[src/rtl/gpio_in_filter.sv]
// GPIO input conditioning: 2-FF synchroniser, prescaled per-bit debounce,
// edge pulses, sticky edge flags and a masked interrupt request.
module gpio_in_filter #(
   parameter int unsigned    DW       = 16,
   parameter int unsigned    DIV_W    = 16,
   parameter int unsigned    STABLE_N = 4,
   parameter logic [DW-1:0]  RST_VAL  = '0
) (
   input  logic             clk,
   input  logic             rst_n,
   input  logic [DW-1:0]    pin_in,
   input  logic [DIV_W-1:0] div,
   input  logic [DW-1:0]    irq_en,
   input  logic [DW-1:0]    flag_clr,
   output logic [DW-1:0]    filt_out,
   output logic [DW-1:0]    rise,
   output logic [DW-1:0]    fall,
   output logic [DW-1:0]    edge_flag,
   output logic             irq
);

   localparam logic [3:0] CntMax = 4'(STABLE_N - 1);

   logic [DW-1:0]    s1_q, s2_q;
   logic [DIV_W-1:0] pre_q, pre_d;
   logic             tick;
   logic [3:0]       cnt_q [DW];
   logic [3:0]       cnt_d [DW];
   logic [DW-1:0]    filt_q, filt_d, filt_dly_q;
   logic [DW-1:0]    rise_q, rise_d, fall_q, fall_d;
   logic [DW-1:0]    flag_q, flag_d;
   logic             irq_q, irq_d;

   // >= rather than == so lowering div below the running count ticks at once
   always_comb begin
      tick  = (pre_q >= div);
      pre_d = tick ? '0 : pre_q + DIV_W'(1);
   end

   always_comb begin
      filt_d = filt_q;
      for (int i = 0; i < DW; i++) begin
         cnt_d[i] = cnt_q[i];
         if (tick) begin
            if (s2_q[i] == filt_q[i]) begin
               cnt_d[i] = '0;
            end else if (cnt_q[i] == CntMax) begin
               filt_d[i] = s2_q[i];
               cnt_d[i]  = '0;
            end else begin
               cnt_d[i] = cnt_q[i] + 4'd1;
            end
         end
      end
   end

   // Flags use the pulse terms being registered this edge so they appear together
   always_comb begin
      rise_d = filt_q & ~filt_dly_q;
      fall_d = ~filt_q & filt_dly_q;
      flag_d = (flag_q & ~flag_clr) | rise_d | fall_d;
      irq_d  = |(flag_q & irq_en);
   end

   always_ff @(posedge clk or negedge rst_n) begin
      if (!rst_n) begin
         s1_q       <= '0;
         s2_q       <= '0;
         pre_q      <= '0;
         filt_q     <= RST_VAL;
         filt_dly_q <= RST_VAL;
         rise_q     <= '0;
         fall_q     <= '0;
         flag_q     <= '0;
         irq_q      <= 1'b0;
         for (int i = 0; i < DW; i++) begin
            cnt_q[i] <= '0;
         end
      end else begin
         s1_q       <= pin_in;
         s2_q       <= s1_q;
         pre_q      <= pre_d;
         filt_q     <= filt_d;
         filt_dly_q <= filt_q;
         rise_q     <= rise_d;
         fall_q     <= fall_d;
         flag_q     <= flag_d;
         irq_q      <= irq_d;
         for (int i = 0; i < DW; i++) begin
            cnt_q[i] <= cnt_d[i];
         end
      end
   end

   assign filt_out  = filt_q;
   assign rise      = rise_q;
   assign fall      = fall_q;
   assign edge_flag = flag_q;
   assign irq       = irq_q;

endmodule
[config.mk]
export PLATFORM = ihp-sg13g2
export DESIGN_NAME = gpio_in_filter
export DESIGN_NICKNAME = d
export VERILOG_FILES = /design/src/rtl/gpio_in_filter.sv
export SDC_FILE = /design/constraint.sdc
export NUM_CORES = 1
export LEC_CHECK = 0
export ABC_AREA = 1
export BUFFER_PORTS_ARGS = -buffer_cell sg13g2_buf_2
export CORE_MARGIN = 20
export CORE_UTILIZATION = 60
export DETAILED_ROUTE_END_ITERATION = 10
export PLACE_DENSITY = 0.89
export SYNTH_ARGS = -nofsm -noshare
export SYNTH_HDL_FRONTEND = slang
export SYNTH_SLANG_ARGS = --single-unit
export TNS_END_PERCENT = 30
[constraint.sdc]
create_clock -name clk -period 5.6 [get_ports clk]
set_clock_uncertainty 0.2 [all_clocks]
set_input_delay 1.68 -clock clk [delete_from_list [all_inputs] [get_ports clk]]
set_output_delay 1.68 -clock clk [all_outputs]
set_load 0.1 [all_outputs]
==> results of run 1 <==
==> what timing repair did <==
action / 4_1_cts / 5_1_grt
hold buffers: 9 / 0
hold endpoints to repair: 9 / 0
resized for setup: 0 / 0
==> placed cells by master, fill, tap and decap left out <==
| master | n |
|---|---|
| nand2_1 | 173 |
| nor2_2 | 2 |
| nand2_2 | 5 |
| nand4_1 | 1 |
| a22oi_1 | 7 |
| xor2_1 | 18 |
| buf_2 | 130 |
| nand2b_1 | 35 |
| nor3_2 | 2 |
| dfrbpq_1 | 193 |
| nor4_1 | 10 |
| nor2b_2 | 1 |
| buf_1 | 56 |
| dlygate4sd3_1 | 9 |
| buf_8 | 33 |
| nor3_1 | 20 |
| xnor2_1 | 2 |
| buf_16 | 16 |
| nand3_1 | 54 |
| nand3b_1 | 16 |
| o21ai_1 | 49 |
| nor2_1 | 95 |
| a21oi_1 | 58 |
| and3_1 | 1 |
| or2_1 | 11 |
| and2_2 | 1 |
| a221oi_1 | 5 |
| inv_1 | 124 |
==> power by group through the flow <==
| stage | combinational [uW] | sequential (uW) | clock, uW |
|---|---|---|---|
| finish | 1500 | 2720 | 1250 |
| global route | 1610 | 2760 | 1320 |
| CTS | 1500 | 2730 | 1260 |
| detailed placement | 1480 | 2730 | 0 |
| global placement | 1440 | 2720 | 0 |
| floorplan | 568 | 3290 | 0 |
==> cell families after synthesis <==
family,share of synthesized area (%)
and+or+nand+nor,22.95
DFF,61.96
buffers and inverters,5.850
AOI/OAI and AO/OA,7.335
xor gates and xnor gates,1.903
==> layout make-up <==
type	instances	area (um^2)	share of cell area, %
clock inverter	1	5.443	0.02978
clock buffer	49	1504	8.229
inverter	123	669.5	3.663
timing repair buffer	195	1733	9.480
multi-input combinational	566	4912	26.87
sequential	193	9455	51.73
==> metal layers <==
layer	up-vias	global-route usage, %
Metal1	3498	-
Metal2	2778	21.49
Metal3	123	12.58
Metal4	0	0.1013
Metal5	-	0
==> stage by stage <==
stage | area (um^2) | hold slack [ns] | cells | utilization [%] | setup WS (ns)
2_1_floorplan | 15260 | -0.01642 | 902 | - | 2.605
3_3_place_gp | 16620 | -0.01584 | 1068 | 67.50 | 1.888
3_5_place_dp | 16620 | -0.01578 | 1068 | 67.50 | 1.796
4_1_cts | 18280 | 0.0005826 | 1127 | 74.23 | 2.176
5_1_grt | 18280 | 0.0008107 | 1127 | 74.23 | 1.955
6_report | 18280 | -0.001327 | 1127 | 74.23 | 2.180
==> cells in the mapped netlist <==
cell	instances
dfrbpq_1	193
nand2_1	173
inv_1	123
nor2_1	95
a21oi_1	58
nand3_1	54
o21ai_1	49
nand2b_1	35
nor3_1	20
xor2_1	18
nand3b_1	16
buf_2	14
or2_1	11
nor4_1	10
a22oi_1	7
a221oi_1	5
buf_4	5
nand2_2	5
nor2_2	2
nor3_2	2
xnor2_1	2
and2_2	1
and3_1	1
buf_8	1
nand4_1	1
nor2b_2	1
==> sequential cells by signal, summed over array words and instances (netlist names) <==
signal      count
cnt_q          64
edge_flag      16
fall           16
filt_dly_q     16
filt_out       16
pre_q          16
rise           16
s1_q           16
s2_q           16
irq             1
==> worst register-to-register path: stages (launching register included) <==
cell,delay [ns]
dfrbpq_1,0.22
nor2_1,0.06
nor2_1,0.06
nand3_1,0.08
nand2_1,0.05
nand2_1,0.05
nand2_1,0.04
nand2_1,0.04
nand2_1,0.03
nand2_1,0.05
nand2_1,0.04
nand2_1,0.05
nand2_1,0.04
nand2_1,0.05
nand2_1,0.13
buf_1,0.18
buf_1,0.16
buf_1,0.16
buf_1,0.16
buf_1,0.15
nor2_1,0.06
a21oi_1,0.07
==> final timing paths <==
kind	startpoint	end	slack [ns]	cells after the start
setup / recovery	div[3]	cnt_q[24]$_DFFE_PN0P_	2.18	23
hold / removal	s1_q[9]$_DFF_PN0_	s2_q[9]$_DFF_PN0_	-0.001	0
setup reg to reg	pre_q[1]$_DFF_PN0_	cnt_q[24]$_DFFE_PN0P_	3.36	21
hold reg to reg	s1_q[9]$_DFF_PN0_	s2_q[9]$_DFF_PN0_	-0.001	0
max in group asynchronous	rst_n	filt_out[12]$_DFFE_PN0P_	2.81	5
min in group asynchronous	rst_n	s1_q[5]$_DFF_PN0_	1.34	1
==> flow_metrics.tcl, run 1 <==
set metrics [dict create \
    post_route_drc_violation_count 0 \
    critical-path-max-stage-delay_ns 0.18 \
    share_comb_of_total_power_pct 27.4 \
    dr.first_iter.drc_count 268 \
    synthesis.instances 902 \
    cp.buffers_inverters 7 \
    power.clock.fraction_pct 22.8 \
    timing.critical_path.required_ns 5.64 \
    worstPathMaxFanout 8 \
    switching_share_pct 31.39 \
    timing_max_transition_violations_final 0 \
    dieHeight_um 199.5 \
    insertedDiodeCount 0 \
    buffer_ports.inserted 130 \
    vias 6399 \
    synth_cell_types 26 \
    well_tap_count 0 \
    ant_nets 0 \
    hold-worst-slack_ns -0.001327 \
    syn_to_final_growth_pct 19.79 \
    synth_top_cell_area_share_pct 61.96 \
    drt_first_pass_iters 4 \
    worst-slew-pin-transition_ns 0.2408 \
    via_per_inst 5.678 \
    final.setup.tns_ns 0 \
    cts-root-buf "buf_8" \
    first_global_vias 6184 \
    wl_metal4_um 625 \
    tritoncts "built" \
    count_of_filler_cells_inserted_in_the_layout 983 \
    internal_power_uw 3750 \
    run_status "finished, violations left" \
    path_common_cell "nand2_1" \
    power.leakage_uw 0.5393 \
    cts.path.max_buffers 3 \
    cts_post_setup_buffers_inserted 0 \
    num-nets-final 1194 \
    mean_post_synth_cell_area_um2 16.92 \
    placement_rows 41 \
    cap_violations 0 \
    max-slew-margin-rel_pct 90.40 \
    min_path_type "reg -> reg" \
    drt-total-wl_um 24840 \
    coreArea_um2 24620 \
    cp_data_arrival_time_ns 3.46 \
    fanout_violations 1 \
    clk-insertion-delay-late_ns 0.37 \
    synth_nets 968 \
    hold_violations 1 \
    synth_sequential_area_ratio_pct 61.96 \
    grt_first_pass_wirelength_um 38930 \
    gpl.final_weighted_congestion 0.5094 \
    cp-start-kind "input port" \
    max_freq_ghz 0.2924 \
    timing.final.crit_share_pct 61.06 \
    critical-path-slowest-cell "buf_1" \
    synthTopCellsByArea "dfrbpq_1 62%, nand2_1 8.2%, nor2_1 4.5%" \
    grt_start_max_net_pins 17 \
    power.density_cell_area_nw_per_um2 299.0 \
    detail_route.wirelength.metal2_um 13510 \
    violated_checks "hold timing, fanout limit" \
    synth_largest_area_cell "dfrbpq_1" \
    crit_path_end_kind "flip-flop" \
    peakVddDrop_mv 3.993 \
    yosysWarningCount 1 \
    sequential_group_share_of_total_power_pct 49.8 \
    dp.final_hpwl_um 18370 \
    syn-cell-area_um2 15260 \
    cp_cell_sequence "buf_2 -> inv_1 -> nor2_1 -> nor2_1 -> nand3_1 -> nand2_1 -> nand2_1 -> nand2_1 -> nand2_1 -> nand2_1 -> nand2_1 -> nand2_1 -> nand2_1 -> nand2_1 -> nand2_1 -> nand2_1 -> buf_1 -> buf_1 -> buf_1 -> buf_1 -> buf_1 -> nor2_1 -> a21oi_1" \
    flip_flop_and_latch_count_after_synthesis 193 \
    grt_use_total_pct 8.291 \
    cell_class_contributing_the_biggest_share_of_worst_path_delay "buffers and inverters" \
    route.detailed.wl_per_inst_um 22.04 \
    floorplan.die_area_um2 39790 \
    rsz_0062_raised_after_global_routing "false" \
    cts_buffers 49 \
    setup_violations 0 \
    die-width_um 199.5 \
    ctsHtreeMaxLevel 5 \
    globalRoute.totalOverflow 0 \
    io-pin-count 131 \
    total_power_uw 5466 \
    initial_core_util_pct 61.97 \
    worst_setup_hold_path_clk_slew_ns 0.03 \
    tritoncts_num_sinks 193 \
    wl_metal3_um 10700 \
    grt_antenna_before_repair 0 \
    power_switching_uw 1716 \
    criticalPathCategory "in -> reg" \
    top_layer_used "Metal4" \
    layout-drive-gt1-share_pct 16.86 \
    finalWorstPathRequiredPeriod_ns 3.420 \
]
Note: power is estimated with default switching activity, not from simulation.
==> inputs of run 2 (changes only) <==
- ABC_AREA: 1 -> 0
- CORE_UTILIZATION: 60 -> 57
- PLACE_DENSITY: 0.89 -> 0.85
- clock period: 5.6 -> 3.3 ns (I/O delays scaled with it)
==> run 2 against run 1 <==
The flow still finishes with violations (hold timing, fanout limit). Critical path depth is 13 lower. Largest power group unchanged. Register-to-register slack worse by 2.1 ns. Highest routed layer unchanged. Core utilization is 3.8 points lower. First-iteration DRC count rose by 20%. Routed wire length is 6.4% higher. Synthesized cell count shrank 15%. Combinational power decreased by 78%.
==> flow_metrics.tcl, run 2 <==
set metrics [dict create \
    run_status "finished, violations left" \
    violated_checks "hold timing, fanout limit" \
    grt_use_total_pct 8.470 \
    final.setup.tns_ns 0 \
    setup_violations 0 \
    r2r.worst_path.cells 9 \
    count_of_filler_cells_inserted_in_the_layout 1105 \
    first_global_vias 6164 \
    die-width_um 204.3 \
    internal_power_uw 4947 \
    synth_compound_area_share_pct 9.829 \
    detail_route.wirelength.metal2_um 14410 \
    cp_data_arrival_time_ns 2.51 \
    cts_buffers 49 \
    synth_comb_area_leader "simple AND/OR/NAND/NOR gates" \
    power.density_cell_area_nw_per_um2 321.4 \
    syn_to_final_growth_pct 19.29 \
    layout.cell_area.non_filler_um2 18360 \
    coreArea_um2 26060 \
    cap_violations 0 \
    synthXorXnorAreaFrac_pct 4.244 \
    synth_largest_area_cell "dfrbpq_1" \
    well_tap_count 0 \
    gpl.final_weighted_congestion 0.5597 \
    floorplan.die_area_um2 41750 \
    synth_sequential_area_ratio_pct 61.43 \
    whs_path_depth 0 \
    fin_ws_ns 0.8201 \
    cts-root-buf "buf_8" \
    timing.critical_path.required_ns 3.33 \
    synthTopCellsByArea "dfrbpq_1 61%, o21ai_1 6.8%, mux2_1 3.8%" \
    top_register "cnt_q" \
    fanout_violations 1 \
    critical-path-max-stage-delay_ns 0.23 \
    rsz_0062_raised_after_global_routing "false" \
    timing.rr.start "pre_q[11]$_DFF_PN0_" \
    via_per_inst 6.264 \
    criticalPathCategory "in -> reg" \
    power_switching_uw 951.9 \
    vias 6189 \
    worst-slew-pin-transition_ns 0.3703 \
    dominant_register_cell_in_the_synthesized_netlist "dfrbpq_1" \
    flip_flop_and_latch_count_after_synthesis 193 \
    synth_top_cell_area_share_pct 61.43 \
    placement.setup.worst_slack_ns 0.4457 \
    hold-worst-slack_ns -0.003967 \
    min_path_type "reg -> reg" \
    insertedDiodeCount 0 \
    tritoncts_num_sinks 193 \
    ctsHtreeMaxLevel 5 \
    leading_cell_type_in_the_layout_fill_and_taps_excluded "dfrbpq_1" \
    layout-drive-gt1-share_pct 18.83 \
    synthesis.instances 764 \
    syn-cell-area_um2 15390 \
    dr.first_iter.drc_count 321 \
    io-pin-count 131 \
    wl_metal4_um 784 \
    worstSetupStartpoint "div[11]" \
    switching_share_pct 16.13 \
    drt_first_pass_iters 5 \
    post_layout_nonfiller_instances 988 \
    max_freq_ghz 0.4032 \
    grt_start_max_net_pins 17 \
    grt_first_pass_wirelength_um 41590 \
    synth_nets 830 \
    globalRoute.totalOverflow 0 \
    largest_register_ffs 64 \
    min-delay-start "s1_q[11]$_DFF_PN0_" \
    dieHeight_um 204.3 \
    placement_rows 42 \
    synth_most_common_cell "dfrbpq_1" \
    share_comb_of_total_power_pct 5.6 \
    peakVddDrop_mv 6.578 \
    cts.path.max_buffers 3 \
    critical-path-slowest-cell "a21o_1" \
    cts_resized 0 \
    buffer_ports.inserted 130 \
    cp_cell_sequence "buf_2 -> xor2_1 -> nor4_2 -> a221oi_1 -> o21ai_1 -> a21o_1 -> nand2_2 -> buf_1 -> buf_1 -> o21ai_1" \
    worst_setup_hold_path_clk_slew_ns 0.03 \
    synth_cell_types 33 \
    synth_mux_area_share_pct 3.772 \
    cp-start-kind "input port" \
    grt_antenna_before_repair 0 \
    max-slew-margin-rel_pct 85.23 \
    worstPathMaxFanout 8 \
    drt-total-wl_um 26430 \
    num-nets-final 1055 \
    wl_metal3_um 11230 \
    hold_violations 5 \
    yosysWarningCount 1 \
    synth-simple-area-share_pct 17.51 \
    most-common-layout-cells "193 x dfrbpq_1, 133 x buf_2, 116 x o21ai_1, 61 x buf_1, 57 x nor2b_1" \
    power.leakage_uw 0.6239 \
    timing.final.crit_share_pct 75.15 \
    ant_nets 0 \
    mean_post_synth_cell_area_um2 20.15 \
    clk-insertion-delay-late_ns 0.37 \
    reg2reg_setup_slack_ns 1.27 \
    dpl_cell_area_um2 16690 \
    initial_core_util_pct 59.06 \
    tritoncts "built" \
    dp.final_hpwl_um 19480 \
    route.detailed.wl_per_inst_um 26.75 \
    power.clock.fraction_pct 35.9 \
    number_of_placed_instances_with_taps_included 928 \
    crit-reg2reg-capture "cnt_q[19]$_DFFE_PN0P_" \
    sequential_group_share_of_total_power_pct 58.5 \
    crit_path_end_kind "flip-flop" \
    yosys-top-cells-count "193 x dfrbpq_1, 116 x o21ai_1, 57 x nor2b_1" \
    post_route_drc_violation_count 0 \
    holdPathEnd "s2_q[11]$_DFF_PN0_" \
    finalWorstPathRequiredPeriod_ns 2.480 \
    timing_max_transition_violations_final 0 \
]
## run 2: cell types whose count changed in the layout (fill, tap and decap cells not counted), moves of 26 or more
cell | previous run | this run
a21oi_1 | 58 | 8
inv_1 | 124 | 27
mux2_1 | 0 | 32
nand2_1 | 173 | 30
nand2b_1 | 35 | 9
nand3_1 | 54 | 17
nor2_1 | 95 | 46
nor2b_1 | 0 | 57
o21ai_1 | 49 | 116
## run 2: kinds of logic (layout without fill, tap and decap cells)
kind of cell,Yosys count,count (layout)
buffers and inverters,56,280
multiplexers,32,32
XOR/XNOR,45,45
AND/OR/NAND/NOR,282,282
AO/OA/AOI/OAI,156,156
flip-flops,193,193
## run 2: worst max-delay path: cells and delay by family
kind | cells | cell delay [ns]
XOR/XNOR | 1 | 0.11
AO/OA/AOI/OAI | 4 | 0.60
buffers and inverters | 3 | 0.44
AND/OR/NAND/NOR | 2 | 0.36
## run 2: power groups by stage
stage	combinational [uW]	clock (uW)	sequential [uW]
2_1_floorplan	213	0	3460
3_3_place_gp	309	0	3470
3_5_place_dp	317	0	3480
4_1_cts	327	2150	3450
5_1_grt	360	2240	3470
6_report	327	2120	3450
## run 2: what timing repair did
| item | CTS | global route |
|---|---|---|
| setup endpoints to repair | 0 | 0 |
| setup buffers | 0 | 0 |
| hold endpoints to repair | 10 | 0 |
| hold buffers | 10 | 0 |
## run 2: routing by layer
layer   global-route usage [%]  share of wire, %  up-vias
Metal1                       -                 -     3245
Metal2                   21.89                55     2795
Metal3                   12.88                43      149
Metal4                  0.1479               3.0        0
Metal5                       0                 0        -
## run 2: cell type report
class                   count  area, um^2  share of cell area, %
flip-flops and latches    193        9455                  51.50
repair buffers            204        1813                  9.873
clock buffers              49        1504                  8.193
inverters                  26       141.5                 0.7708
multi-input cells         515        5441                  29.64
clock inverters             1       5.443                0.02965
## run 2: worst max path at each step
| stage | to | slack, ns |
|---|---|---|
| after floorplan | filt_out[0]$_DFFE_PN0P_ | 0.97 |
| after global placement | cnt_q[17]$_DFFE_PN0P_ | 0.54 |
| after detailed placement | cnt_q[19]$_DFFE_PN0P_ | 0.45 |
| after CTS | cnt_q[19]$_DFFE_PN0P_ | 0.85 |
| after global routing | cnt_q[19]$_DFFE_PN0P_ | 0.73 |
| final | cnt_q[19]$_DFFE_PN0P_ | 0.82 |
## run 2: stage by stage
| step | utilization (%) | total power (uW) |
|---|---|---|
| final | 70.45 | 5900 |
| after global routing | 70.45 | 6069 |
| after CTS | 70.45 | 5924 |
| after detailed placement | 64.03 | 3793 |
| after global placement | 64.03 | 3782 |
| after floorplan | - | 3671 |
